`config.mk`:
```
export PLATFORM = asap7
export DESIGN_NAME = game_ctrl_flat
export DESIGN_NICKNAME = d
export VERILOG_FILES = /design/src/rtl/game_if.sv /design/src/rtl/game_ctrl.sv /design/src/flat_wrapper.sv
export SDC_FILE = /design/constraint.sdc
export NUM_CORES = 1
export LEC_CHECK = 0
export BUFFER_PORTS_ARGS = -buffer_cell BUFx2_ASAP7_75t_R
export CAP_MARGIN = 10
export CORE_MARGIN = 1.5
export CORE_UTILIZATION = 61
export CORNER = BC
export CTS_CLUSTER_SIZE = 16
export DETAILED_ROUTE_END_ITERATION = 10
export GPL_ROUTABILITY_DRIVEN = 0
export PLACE_DENSITY_LB_ADDON = 0.1
export SETUP_SLACK_MARGIN = 5.0
export SYNTH_ARGS = -nofsm -noshare
export SYNTH_HDL_FRONTEND = slang
export SYNTH_SLANG_ARGS = --single-unit
```
`constraint.sdc`:
```
# times in ps, capacitances in fF
create_clock -name CLK -period 370 [get_ports CLK]
set_input_delay 74 -clock CLK [delete_from_list [all_inputs] [get_ports CLK]]
set_output_delay 74 -clock CLK [all_outputs]
set_load 2 [all_outputs]
```
`src/rtl/game_if.sv`:
```
// rtl/game_if.sv - game_ctrl handshake and status bundle
interface game_if;
  logic       START;
  logic       OK;
  logic [7:0] Q_NUM;
  logic       Q_VALID;
  logic [3:0] ANS;
  logic       ANS_VALID;
  logic [3:0] STATE;
  logic       READY_1P;
  logic       Q_REQ;
  logic [3:0] SEC;
  logic [1:0] SCORE;
  logic [1:0] MISS;

  modport master (
    output START, OK, Q_NUM, Q_VALID, ANS, ANS_VALID,
    input  STATE, READY_1P, Q_REQ, SEC, SCORE, MISS
  );

  modport slave (
    input  START, OK, Q_NUM, Q_VALID, ANS, ANS_VALID,
    output STATE, READY_1P, Q_REQ, SEC, SCORE, MISS
  );
endinterface

```
`src/rtl/game_ctrl.sv`:
```
// rtl/game_ctrl.sv - round sequencer for the factorization game
// Ready handshake, countdown, question fetch, answer window, iterative divisibility judge.
module game_ctrl #(
  parameter int TICK_DIV    = 50_000_000,
  parameter int COUNTDOWN_S = 3,
  parameter int ANSWER_S    = 9,
  parameter int RESULT_S    = 2,
  parameter int WIN_SCORE   = 3,
  parameter int LOSE_MISS   = 3
) (
  input logic   CLK,
  input logic   RST,
  game_if.slave bus
);

  typedef enum logic [3:0] {
    S_IDLE   = 4'b0000,
    S_WAIT   = 4'b0001,
    S_COUNT  = 4'b0010,
    S_QREQ   = 4'b0011,
    S_ANSWER = 4'b0100,
    S_JUDGE  = 4'b0101,
    S_DRAW   = 4'b0110,
    S_GOOD   = 4'b1000,
    S_OUCH   = 4'b1001,
    S_WIN    = 4'b1010,
    S_LOSE   = 4'b1011
  } state_e;

  localparam int PW = (TICK_DIV > 1) ? $clog2(TICK_DIV) : 1;

  logic [3:0]    state;
  logic [PW-1:0] presc;
  logic [3:0]    sec;
  logic [3:0]    hold;
  logic [1:0]    score;
  logic [1:0]    miss;
  logic          ready_1p;
  logic          q_req;
  logic [7:0]    q_lat;
  logic [7:0]    rem;
  logic [3:0]    ans_lat;

  logic          tick;
  logic [7:0]    ans_ext;
  logic [1:0]    score_inc;
  logic [1:0]    miss_inc;
  logic          fast_reject;

  assign tick        = (presc == PW'(TICK_DIV - 1));
  assign ans_ext     = {4'd0, ans_lat};
  assign score_inc   = (score == 2'd3) ? score : score + 2'd1;
  assign miss_inc    = (miss == 2'd3) ? miss : miss + 2'd1;
  assign fast_reject = (ans_lat < 4'd2) || (ans_ext >= q_lat);

  assign bus.STATE    = state;
  assign bus.READY_1P = ready_1p;
  assign bus.Q_REQ    = q_req;
  assign bus.SEC      = sec;
  assign bus.SCORE    = score;
  assign bus.MISS     = miss;

  // Every branch that changes state also clears presc so the first second is full length.
  always_ff @(posedge CLK or negedge RST) begin
    if (!RST) begin
      state    <= S_IDLE;
      presc    <= '0;
      sec      <= 4'd0;
      hold     <= 4'd0;
      score    <= 2'd0;
      miss     <= 2'd0;
      ready_1p <= 1'b0;
      q_req    <= 1'b0;
      q_lat    <= 8'd0;
      rem      <= 8'd0;
      ans_lat  <= 4'd0;
    end else begin
      ready_1p <= 1'b0;
      q_req    <= 1'b0;
      presc    <= tick ? '0 : presc + PW'(1);
      case (state)
        S_IDLE: begin
          if (bus.START) begin
            ready_1p <= 1'b1;
            score    <= 2'd0;
            miss     <= 2'd0;
            state    <= S_WAIT;
            presc    <= '0;
          end
        end
        S_WAIT: begin
          if (bus.OK) begin
            sec   <= 4'(COUNTDOWN_S);
            state <= S_COUNT;
            presc <= '0;
          end
        end
        S_COUNT: begin
          if (tick) begin
            if (sec == 4'd1) begin
              q_req <= 1'b1;
              sec   <= 4'd0;
              state <= S_QREQ;
              presc <= '0;
            end else begin
              sec <= sec - 4'd1;
            end
          end
        end
        S_QREQ: begin
          if (bus.Q_VALID) begin
            q_lat <= bus.Q_NUM;
            sec   <= 4'(ANSWER_S);
            state <= S_ANSWER;
            presc <= '0;
          end
        end
        S_ANSWER: begin
          // An answer arriving on the final tick still counts.
          if (bus.ANS_VALID) begin
            ans_lat <= bus.ANS;
            rem     <= q_lat;
            sec     <= 4'd0;
            state   <= S_JUDGE;
            presc   <= '0;
          end else if (tick) begin
            if (sec == 4'd1) begin
              sec   <= 4'd0;
              miss  <= miss_inc;
              hold  <= 4'(RESULT_S);
              state <= S_DRAW;
              presc <= '0;
            end else begin
              sec <= sec - 4'd1;
            end
          end
        end
        S_JUDGE: begin
          if (fast_reject) begin
            miss  <= miss_inc;
            hold  <= 4'(RESULT_S);
            state <= S_OUCH;
            presc <= '0;
          end else if (rem >= ans_ext) begin
            rem <= rem - ans_ext;
          end else if (rem == 8'd0) begin
            score <= score_inc;
            hold  <= 4'(RESULT_S);
            state <= S_GOOD;
            presc <= '0;
          end else begin
            miss  <= miss_inc;
            hold  <= 4'(RESULT_S);
            state <= S_OUCH;
            presc <= '0;
          end
        end
        S_DRAW, S_GOOD, S_OUCH: begin
          if (tick) begin
            if (hold == 4'd1) begin
              presc <= '0;
              if (score == 2'(WIN_SCORE)) begin
                state <= S_WIN;
              end else if (miss == 2'(LOSE_MISS)) begin
                state <= S_LOSE;
              end else begin
                ready_1p <= 1'b1;
                state    <= S_WAIT;
              end
            end else begin
              hold <= hold - 4'd1;
            end
          end
        end
        S_WIN, S_LOSE: begin
          if (bus.START) begin
            state <= S_IDLE;
            presc <= '0;
          end
        end
        default: begin
          state <= S_IDLE;
          sec   <= 4'd0;
          presc <= '0;
        end
      endcase
    end
  end

endmodule

```
`src/flat_wrapper.sv`:
```
// flat-port wrapper written by rule: the top's interface ports become plain ports
module game_ctrl_flat 
#(
  parameter int TICK_DIV    = 50_000_000,
  parameter int COUNTDOWN_S = 3,
  parameter int ANSWER_S    = 9,
  parameter int RESULT_S    = 2,
  parameter int WIN_SCORE   = 3,
  parameter int LOSE_MISS   = 3
)
  (CLK, RST, bus_START, bus_OK, bus_Q_NUM, bus_Q_VALID, bus_ANS, bus_ANS_VALID, bus_STATE, bus_READY_1P, bus_Q_REQ, bus_SEC, bus_SCORE, bus_MISS);
  game_if bus_i ();
  input logic CLK;
  input logic RST;
  input wire logic [$bits(bus_i.START)-1:0] bus_START;
  input wire logic [$bits(bus_i.OK)-1:0] bus_OK;
  input wire logic [$bits(bus_i.Q_NUM)-1:0] bus_Q_NUM;
  input wire logic [$bits(bus_i.Q_VALID)-1:0] bus_Q_VALID;
  input wire logic [$bits(bus_i.ANS)-1:0] bus_ANS;
  input wire logic [$bits(bus_i.ANS_VALID)-1:0] bus_ANS_VALID;
  output wire logic [$bits(bus_i.STATE)-1:0] bus_STATE;
  output wire logic [$bits(bus_i.READY_1P)-1:0] bus_READY_1P;
  output wire logic [$bits(bus_i.Q_REQ)-1:0] bus_Q_REQ;
  output wire logic [$bits(bus_i.SEC)-1:0] bus_SEC;
  output wire logic [$bits(bus_i.SCORE)-1:0] bus_SCORE;
  output wire logic [$bits(bus_i.MISS)-1:0] bus_MISS;
  assign bus_i.START = bus_START;
  assign bus_i.OK = bus_OK;
  assign bus_i.Q_NUM = bus_Q_NUM;
  assign bus_i.Q_VALID = bus_Q_VALID;
  assign bus_i.ANS = bus_ANS;
  assign bus_i.ANS_VALID = bus_ANS_VALID;
  assign bus_STATE = bus_i.STATE;
  assign bus_READY_1P = bus_i.READY_1P;
  assign bus_Q_REQ = bus_i.Q_REQ;
  assign bus_SEC = bus_i.SEC;
  assign bus_SCORE = bus_i.SCORE;
  assign bus_MISS = bus_i.MISS;
  game_ctrl #(.TICK_DIV(TICK_DIV), .COUNTDOWN_S(COUNTDOWN_S), .ANSWER_S(ANSWER_S), .RESULT_S(RESULT_S), .WIN_SCORE(WIN_SCORE), .LOSE_MISS(LOSE_MISS)) u_core (.CLK(CLK), .RST(RST), .bus(bus_i));
endmodule
```
# After elaboration in Yosys (flattened, before gate mapping)
# Cells that the tools add are included.
[totals]
input_bits = 18
word_cells = 147
output_inout_bits = 14
regBits = 64
[op_classes]
reduce_logical = 19
mux = 70
addsub = 6
bitwise_logic = 1
eq_ne = 37
magnitude_cmp = 3
[op_table]
columns = ["cell", "count"]
rows = [
  ["$mux 26", 11],
  ["$pmux 26 s7", 1],
  ["$mux 4", 27],
  ["$pmux 4 s8", 1],
  ["$add 26x1->26 const B", 1],
  ["$eq 26x26->1 const B", 1],
  ["$mux 2", 12],
  ["$mux 8", 3],
  ["$ne 2x2->1 const B", 10],
  ["$pmux 4 s5", 1],
  ["$eq 4x4->1 const B", 4],
  ["$ne 2x1->1 const B", 8],
  ["$pmux 8 s2", 1],
  ["$reduce_and 7->1", 2],
  ["$eq 4x1->1 const B", 3],
  ["$eq 4x3->1 const B", 3],
  ["$ne 3x2->1 const B", 4],
  ["$pmux 4 s3", 1],
  ["$reduce_and 11->1", 1],
  ["$mux 1", 9],
  ["$eq 4x2->1 const B", 2],
  ["$ge 4x8->1", 1],
  ["$ge 8x4->1", 1],
  ["$logic_not 8->1", 1],
  ["20 further kinds", 27],
]

# Depth between registers and ports, before layout
# Gate-level depths: netlist of the first run.
[depth]
word_depth = 6
ltp_mapped = 12
depth_no_buf = 10

# Least setup slack after synthesis of the first run
# No wires, ideal clock.
[synth_path]
kind = "reg-to-reg"
from = "register u_core.ans_lat[0]"
to = "register u_core.presc[19]"
setup_slack_ps = 97.4
stages_incl_launch_ff = 12
required_time_ps = 355.1
arrival_time_ps = 257.8
setup_ps = 14.9
period_less_slack_ps = 272.6
path_cell_list = "DFFASRHQNx1 > NOR2x1 > FAx1 > INVx1 > AOI22x1 > AO21x1 > AO31x2 > OR3x1 > BUFx2 > AND2x2 > BUFx3 > AND3x1"
[synth_between]
elab_chain_len = 4
word_cells_on_any_way = 7
[synth_rtl]
columns = ["item", "line", "source"]
rows = [
  ["start, declared", "game_ctrl.sv:42", "logic [3:0] ans_lat;"],
  ["start signal, assigned", "game_ctrl.sv:121", "ans_lat <= bus.ANS;"],
  ["$ge 8x4->1, or another cell as far along", "game_ctrl.sv:144", "end else if (rem >= ans_ext) begin"],
  ["$mux 26 or $logic_or 1x1->1 (tied branches)", "game_ctrl.sv:144, game_ctrl.sv:54", ""],
  ["$mux 26 (*)", "game_ctrl.sv:139", "if (fast_reject) begin"],
  ["$pmux 26 s7 (*)", "game_ctrl.sv:81", "case (state)"],
  ["end signal, assigned", "game_ctrl.sv:80", "presc <= tick ? '0 : presc + PW'(1);"],
  ["end, declared", "game_ctrl.sv:33", "logic [PW-1:0] presc;"],
]
# Mark *: on every way between the ends. The rest lies on a longest branch, timed or not.
# A chain may end at the register's enable or synchronous reset.

# Worst setup path in the final report of the first run
[layout_path]
from = "register u_core.state[2], in the netlist u_core.bus.STATE[2]"
to = "register u_core.presc[17]"
[layout_between]
elab_chain_len = 3
word_cells_on_any_way = 14
[layout_rtl]
columns = ["item", "line", "source"]
rows = [
  ["start, declared", "game_ctrl.sv:32", "logic [3:0] state;"],
  ["start signal, assigned", "game_ctrl.sv:66", "state <= S_IDLE;"],
  ["start signal, assigned", "game_ctrl.sv:87", "state <= S_WAIT;"],
  ["start signal, assigned", "game_ctrl.sv:94", "state <= S_COUNT;"],
  ["$eq 4x3->1, or another cell as far along", "game_ctrl.sv:81", ""],
  ["$reduce_or 3->1 (on tied branches)", "--", ""],
  ["$pmux 26 s7 (*)", "game_ctrl.sv:81", ""],
]
# Marks and branches as above.

==> out/results.tsv, run 1 <==
stage	metric	value	unit
status	outcome	complete, no violations	
setup_path	rr_worst_depth	7	
power_and_ir_drop	sequentialPowerShare	0.458	
power_and_ir_drop	p_switching	118	uW
final_layout	fin_nets	507	
die	rows	34	
final_layout	final_util	0.724	
job	max_cap_viol_count	0	
power_and_ir_drop	clkPwrFrac	0.497	
sta	max_freq	3240	MHz
clocking	cts_buffer_depth	2	
final_layout	drive_gt1_frac	0.240	
power_and_ir_drop	leakagePower	35.6	nW
power_and_ir_drop	swShare	0.321	
clocking	cts_tree	done	
global_routing	grt_use_total	0.0816	
final_layout	fin_cells	560	
worst_hold_path	hold_start	bus_ANS[0]	
sta	finClkSkew	4.78	ps
setup_path	rrSetupSlack	61	ps
setup_path	cp_data_required_time	404	ps
worst_hold_path	hold_path_class	primary input to flop	
synth	yosysWarnings	1	
synth	avgSynthCellArea	0.141	sq um
synth	synthFlopType	DFFASRHQNx1	
die	core	87.2	sq um
sta	rsz0062_at_grt	no	
sta	relSlewSlack	0.354	
sta	hold_viol	0	
route	via_count	4061	
worst_hold_path	min_path_cells	2	
sta	setup_viol	0	
die	die_w	12.5	um
die	die-area	157	sq um
sta	finalCritPeriodShare	0.834	
setup_path	worstSetupPathType	flop to flop	
sta	report.final.slew_viol_count	0	
synth	synth_commonest_cells	DFFASRHQNx1, AND3x1, INVx1	
setup_path	r2r-end	u_core.presc[17]$_DFF_PN0_	
final_layout	fillers	479	
sta	period_minus_slack	309	ps
sta	setup_tns	0	ps
setup_path	cp.arrival	343	ps
clocking	clockRootBuffer	BUFx2	
clocking	clkSinkCount	64	
synth	synth-seq-cells	64	
place	pre_cts_slack	74.9	ps
route	drc	0	
route	finalWirelength	1040	um
synth	ys_types	44	
route	ant_nets	0	
synth	yosysTopAreaCell	DFFASRHQNx1	
synth	syn_inst	395	
global_routing	grt_pass1_vias	3663	
setup_path	r2r-start	u_core.bus.STATE[2]$_DFFE_PN0P_	
global_routing	grt_pass1_wl	1740	um
clocking	postCtsSetupBuffers	0	
route	drt_iter0_drc	135	
power_and_ir_drop	p_per_area	5850	nW/um^2
synth	yosys.area.top_type_share	0.436	
sta	tightestPinTransition	207	ps
power_and_ir_drop	pwr-share-comb	0.045	
route	dr.pass1.iters	4	
die	start_util	0.638	
power_and_ir_drop	ir_drop	1960	uV
synth	yosys-top-cells-area	DFFASRHQNx1, AND3x1, NAND2x1	
final_layout	area_growth	13.5	%
place	dp_hpwl	782	um
synth	async_reset_ff_frac	1.00	
global_routing	grt_start_max_net_pins	65	
setup_path	cp-end-kind	flop	
clocking	clock_latency	47	ps
worst_hold_path	hold_end	u_core.ans_lat[0]$_DFFE_PN0P_	
clocking	numCtsBuffers	9	
place	placed_cells	544	
route	wire_per_inst	1.86	um
clocking	htree_levels	3	
power_and_ir_drop	intPower	251	uW
setup_path	cp_max_fo	17	
power_and_ir_drop	finalPower	369	uW
synth	synth_area	55.6	sq um
die	die_h	12.5	um
setup_path	crit_path_start_kind	flop	
synth	synthMostInstantiatedCell	DFFASRHQNx1	
final_layout	n_antenna_cell	0	
route	viasPerCell	7.25	
clocking	cts_resized	0	
die	num_io_pins	32	
synth	ys_seq_area_frac	0.436	
place	portBuffers	31	
clocking	hold_buffers	0	
sta	worst_slack	61.4	ps
clocking	path_clk_slew	27	ps
global_routing	grt_overflow	0	
==> cells by family after synthesis <==
kind of cell	count (synthesis)	synth area share
and+or+nand+nor	172	0.288
AOI/OAI and AO/OA	94	0.191
DFF	64	0.436
buffers and inverters	53	0.0511
xor gates and xnor gates	7	0.0202
adders and majority gates	4	0.0121
other	1	0.000786
==> routing by layer <==
metal | share of wire | up-vias | wire (um) | GRT usage
M7 | 0 | - | 0 | 0
M6 | 0 | 0 | 0 | 0
M5 | 0.017 | 0 | 18 | 0.0185
M4 | 0.12 | 29 | 126 | 0.0264
M3 | 0.49 | 305 | 506 | 0.158
M2 | 0.37 | 2223 | 388 | 0.196
M1 | - | 1504 | - | -
==> area by class of cell <==
type                    count  area [sq um]  area share
clock buffers              11          1.12      0.0178
tie cells                  64          2.80      0.0443
repair buffers             32          2.35      0.0372
multi-input cells         277          28.5       0.451
flip-flops and latches     64          24.3       0.384
clock inverters             5         0.437     0.00693
inverters                  39          1.71      0.0270
well taps                  68          1.98      0.0314
==> stage by stage <==
step,instance area (sq um),hold WS (ps)
floorplan,58.4,38.8
global placement,61.6,39.8
global route,63.1,34.0
detailed placement,61.6,41.2
CTS,63.1,35.6
finish,63.1,36.7
==> worst max-delay path by stage <==
stage | cells after the start | slack [ps] | end | startpoint
final | 7 | 61 | u_core.presc[17]$_DFF_PN0_ | u_core.bus.STATE[2]$_DFFE_PN0P_
after global placement | 7 | 81 | u_core.presc[12]$_DFF_PN0_ | u_core.bus.STATE[2]$_DFFE_PN0P_
after global routing | 7 | 57 | u_core.presc[14]$_DFF_PN0_ | u_core.bus.STATE[2]$_DFFE_PN0P_
after floorplan | 11 | 97 | u_core.presc[19]$_DFF_PN0_ | u_core.ans_lat[0]$_DFFE_PN0P_
after detailed placement | 7 | 75 | u_core.presc[12]$_DFF_PN0_ | u_core.bus.STATE[2]$_DFFE_PN0P_
after CTS | 7 | 69 | u_core.presc[11]$_DFF_PN0_ | u_core.bus.STATE[2]$_DFFE_PN0P_
==> flip-flops by register name (all words and copies together) (netlist names) <==
register,cells
u_core.bus.SCORE,2
u_core.hold,4
u_core.bus.Q_REQ,1
u_core.ans_lat,4
u_core.bus.SEC,4
u_core.rem,8
u_core.presc,26
u_core.q_lat,8
u_core.bus.MISS,2
u_core.bus.READY_1P,1
u_core.bus.STATE,4
==> power by group through the flow <==
| stage | clock network [mW] | registers, mW | logic, mW |
|---|---|---|---|
| after CTS | 0.184 | 0.169 | 0.0164 |
| final | 0.183 | 0.169 | 0.0166 |
| after detailed placement | 0 | 0.175 | 0.0164 |
| after floorplan | 0 | 0.175 | 0.00722 |
| after global placement | 0 | 0.175 | 0.0164 |
| after global routing | 0.192 | 0.169 | 0.0180 |
==> critical path, cell delays in order (launching register included) <==
cell and delay, ps:
DFFASRHQNx1 72, INVx1 32, AND3x1 42, NAND2x1 15
OAI22x1 26, OR3x1 38, AND2x2 37, AND3x1 25
==> layout by cell type, fill, tap and decap left out, types with 6 or more instances in the layout <==
| cell | netlist | routed |
|---|---|---|
| NAND2x1 | 35 | 35 |
| NOR2x1 | 11 | 11 |
| OR3x1 | 13 | 13 |
| AOI21x1 | 8 | 8 |
| DFFASRHQNx1 | 64 | 64 |
| XOR2x2 | 6 | 6 |
| OAI21x1 | 17 | 17 |
| BUFx2 | 10 | 40 |
| AO21x1 | 32 | 32 |
| AND4x1 | 12 | 12 |
| AND2x2 | 18 | 18 |
| OA21x2 | 12 | 12 |
| AND3x1 | 47 | 47 |
| OR2x2 | 14 | 14 |
| INVx1 | 39 | 39 |
| TIEHIx1 | 1 | 64 |
No activity file was read; power rests on OpenSTA's default activity.
==> inputs of run 2 (changes only) <==
Settings changed: ABC_AREA set to 1, CORE_UTILIZATION 61 to 62.
Clock period 370 ps to 300 ps, I/O delays scaled along.
==> out/results.tsv, run 2 <==
stage	metric	value	unit	change
synth	yosysTopAreaCell	DFFASRHQNx1		
sta	setup_viol	0		unchanged
clocking	numCtsBuffers	9		unchanged
setup_path	cp.arrival	322	ps	-21 ps
clocking	htree_levels	3		unchanged
global_routing	grt_pass1_vias	4449		+21%
final_layout	fin_nets	659		+30%
synth	yosys-top-cells-area	DFFASRHQNx1, NOR2x1, NAND2x1		
clocking	hold_buffers	0		unchanged
final_layout	largest_reg_flops	26		unchanged
status	outcome	complete, no violations		
final_layout	seq_area	24.3	sq um	unchanged
setup_path	worstSetupPathType	flop to flop		
final_layout	multi_input_area	40.7	sq um	+43%
setup_path	crit_path_start_kind	flop		
route	dr.pass1.iters	3		-1
synth	synthFlopType	DFFASRHQNx1		
global_routing	grt_overflow	0		unchanged
place	pre_cts_slack	25.4	ps	-49.6 ps
die	rows	38		+12%
sta	finClkSkew	4.29	ps	-0.487 ps
sta	report.final.slew_viol_count	0		unchanged
power_and_ir_drop	p_per_area	23800	nW/um^2	+310%
route	viasPerCell	6.62		-8.7%
route	routed-wl-m4	96	um	-24%
place	portBuffers	31		unchanged
synth	async_reset_ff_frac	1.00		unchanged
job	max_cap_viol_count	0		unchanged
clocking	cts_buffer_depth	2		unchanged
setup_path	cp_max_fo	22		+5
route	finalWirelength	1300	um	+25%
sta	hold_viol	0		unchanged
final_layout	fillers	618		+29%
die	die-area	185	sq um	+17%
global_routing	grt_pass1_wl	2110	um	+21%
worst_hold_path	hold_path_class	primary input to flop		
global_routing	grt_start_max_net_pins	37		-43%
synth	yosys.area.top_type_share	0.349		-0.0876
setup_path	cp-end-kind	flop		
clocking	clkSinkCount	64		unchanged
route	m3_length	699	um	+38%
synth	yosysWarnings	1		unchanged
final_layout	regMostFlops	u_core.presc		
route	wire_per_inst	1.80	um	-3.0%
global_routing	grt_use_total	0.0892		+0.00759
final_layout	largestRegisters	u_core.presc (26), u_core.q_lat (8), u_core.rem (8)		
synth	ys_seq_area_frac	0.349		-0.0876
power_and_ir_drop	leakagePower	38.7	nW	+8.9%
die	num_io_pins	32		unchanged
sta	fin_hold_ws	25.0	ps	-11.7 ps
die	start_util	0.644		+0.00673
final_layout	n_antenna_cell	0		unchanged
route	wl_m2	458	um	+18%
sta	period_minus_slack	281	ps	-28.1 ps
setup_path	cp_data_required_time	341	ps	-63 ps
sta	finalCritPeriodShare	0.935		+0.101
clocking	path_clk_slew	26	ps	about the same
final_layout	final_util	0.720		-0.00376
route	drt_iter0_drc	107		-21%
final_layout	area_growth	11.7	%	
synth	synthMostInstantiatedCell	NOR2x1		
route	via_count	4766		+17%
synth	synth_commonest_cells	NOR2x1, NAND2x1, DFFASRHQNx1, INVx1, OAI21x1		
route	ant_nets	0		unchanged
sta	worst_slack	19.4	ps	-41.9 ps
final_layout	drive_gt1_frac	0.196		-0.0442
sta	tightestPinTransition	141	ps	-65.7 ps
sta	relSlewSlack	0.559		+0.205
power_and_ir_drop	finalPower	1.85	mW	+400%
clocking	clock_latency	47	ps	about the same
route	drc	0		unchanged
clocking	cts_tree	done		
die	die_w	13.6	um	+8.3%
sta	rsz0062_at_grt	no		
final_layout	layout_common_cells	NOR2x1, NAND2x1, DFFASRHQNx1, TIEHIx1, INVx1		
synth	synth-seq-cells	64		unchanged
sta	max_freq	3560	MHz	+10%
die	die_h	13.6	um	+8.3%
die	core	108	sq um	+24%
final_layout	final_common_cell	NOR2x1		
synth	syn_inst	540		+37%
place	dp_hpwl	1020	um	+31%
sta	setup_tns	0	ps	unchanged
synth	synth_area	69.6	sq um	+25%
synth	ys_types	38		-14%
synth	avgSynthCellArea	0.129	sq um	-8.5%
power_and_ir_drop	ir_drop	10400	uV	+430%
clocking	clockRootBuffer	BUFx2		
==> run 2: cell types whose count changed after synthesis, moves of 12 or more <==
cell     change
INVx1       +25
OAI21x1     +15
NAND2x1     +40
XOR2x2      +13
AND3x1      -26
OR2x2       -12
NOR2x1      +95
==> run 2: cell families after synthesis <==
logic type	Yosys count	share of synthesized area
AND/OR/NAND/NOR	268	0.371
AO/OA/AOI/OAI	95	0.148
adder cells (fa/ha/maj)	2	0.00587
buffers and inverters	84	0.0658
flip-flops	64	0.349
XOR/XNOR	26	0.0599
other	1	0.000628
==> run 2: through the flow <==
stage	instance area (sq um)	instances
floorplan	72.4	603
global placement	76.2	703
detailed placement	76.2	703
CTS	77.6	719
global route	77.8	720
finish	77.8	720
==> run 2: report_power, final <==
part	switching, mW	internal (mW)
registers	0.125	0.368
logic	0.709	0.433
clock network	0.126	0.0893
total	0.960	0.890
==> run 2: per-layer routing <==
layer  vias up  global-route usage  share of wire
M1        1854                   -              -
M2        2657               0.195           0.35
M3         213               0.190           0.54
M4          42              0.0202          0.074
M5           0              0.0275          0.033
M6           0                   0              0
M7           -                   0              0
==> run 2: worst paths after layout <==
kind                                                    start                             to  slack, ps  cells past startpoint
worst min-delay path                             bus_Q_NUM[7]    u_core.q_lat[7]$_DFFE_PN0P_         25                      2
worst max-delay path            u_core.ans_lat[1]$_DFFE_PN0P_     u_core.presc[24]$_DFF_PN0_         19                     11
worst max register to register  u_core.ans_lat[1]$_DFFE_PN0P_     u_core.presc[24]$_DFF_PN0_         19                     11
worst min register to register      u_core.rem[0]$_DFFE_PN0P_      u_core.rem[0]$_DFFE_PN0P_         42                      1
max in group asynchronous                                 RST     u_core.presc[19]$_DFF_PN0_        210                      2
min in group asynchronous                                 RST  u_core.bus.READY_1P$_DFF_PN0_         27                      1
==> run 2: final cells by class <==
| cell class | count | share of cell area |
|---|---|---|
| tap | 76 | 0.0285 |
| inverter | 73 | 0.0442 |
| sequential | 64 | 0.312 |
| multi-input combinational | 391 | 0.524 |
| clock buffer | 12 | 0.0146 |
| tie | 64 | 0.0360 |
| clock inverter | 4 | 0.00412 |
| timing repair buffer | 36 | 0.0369 |
==> run 2: timing repair <==
item | 4_1_cts | 5_1_grt
setup buffers | 0 | 1
endpoints found under the setup margin | 0 | 2
resized for setup | 0 | 2
==> run 2: worst max-delay path, cell delays in order, from the launching register on <==
cell         delay, ps
DFFASRHQNx1         56
INVx1               23
FAx1                32
NOR2x1              15
NOR2x1              12
AOI21x1             18
AOI21x1             19
NAND2x2             21
INVx3               12
OAI21x1             19
BUFx10              27
NOR2x1              12
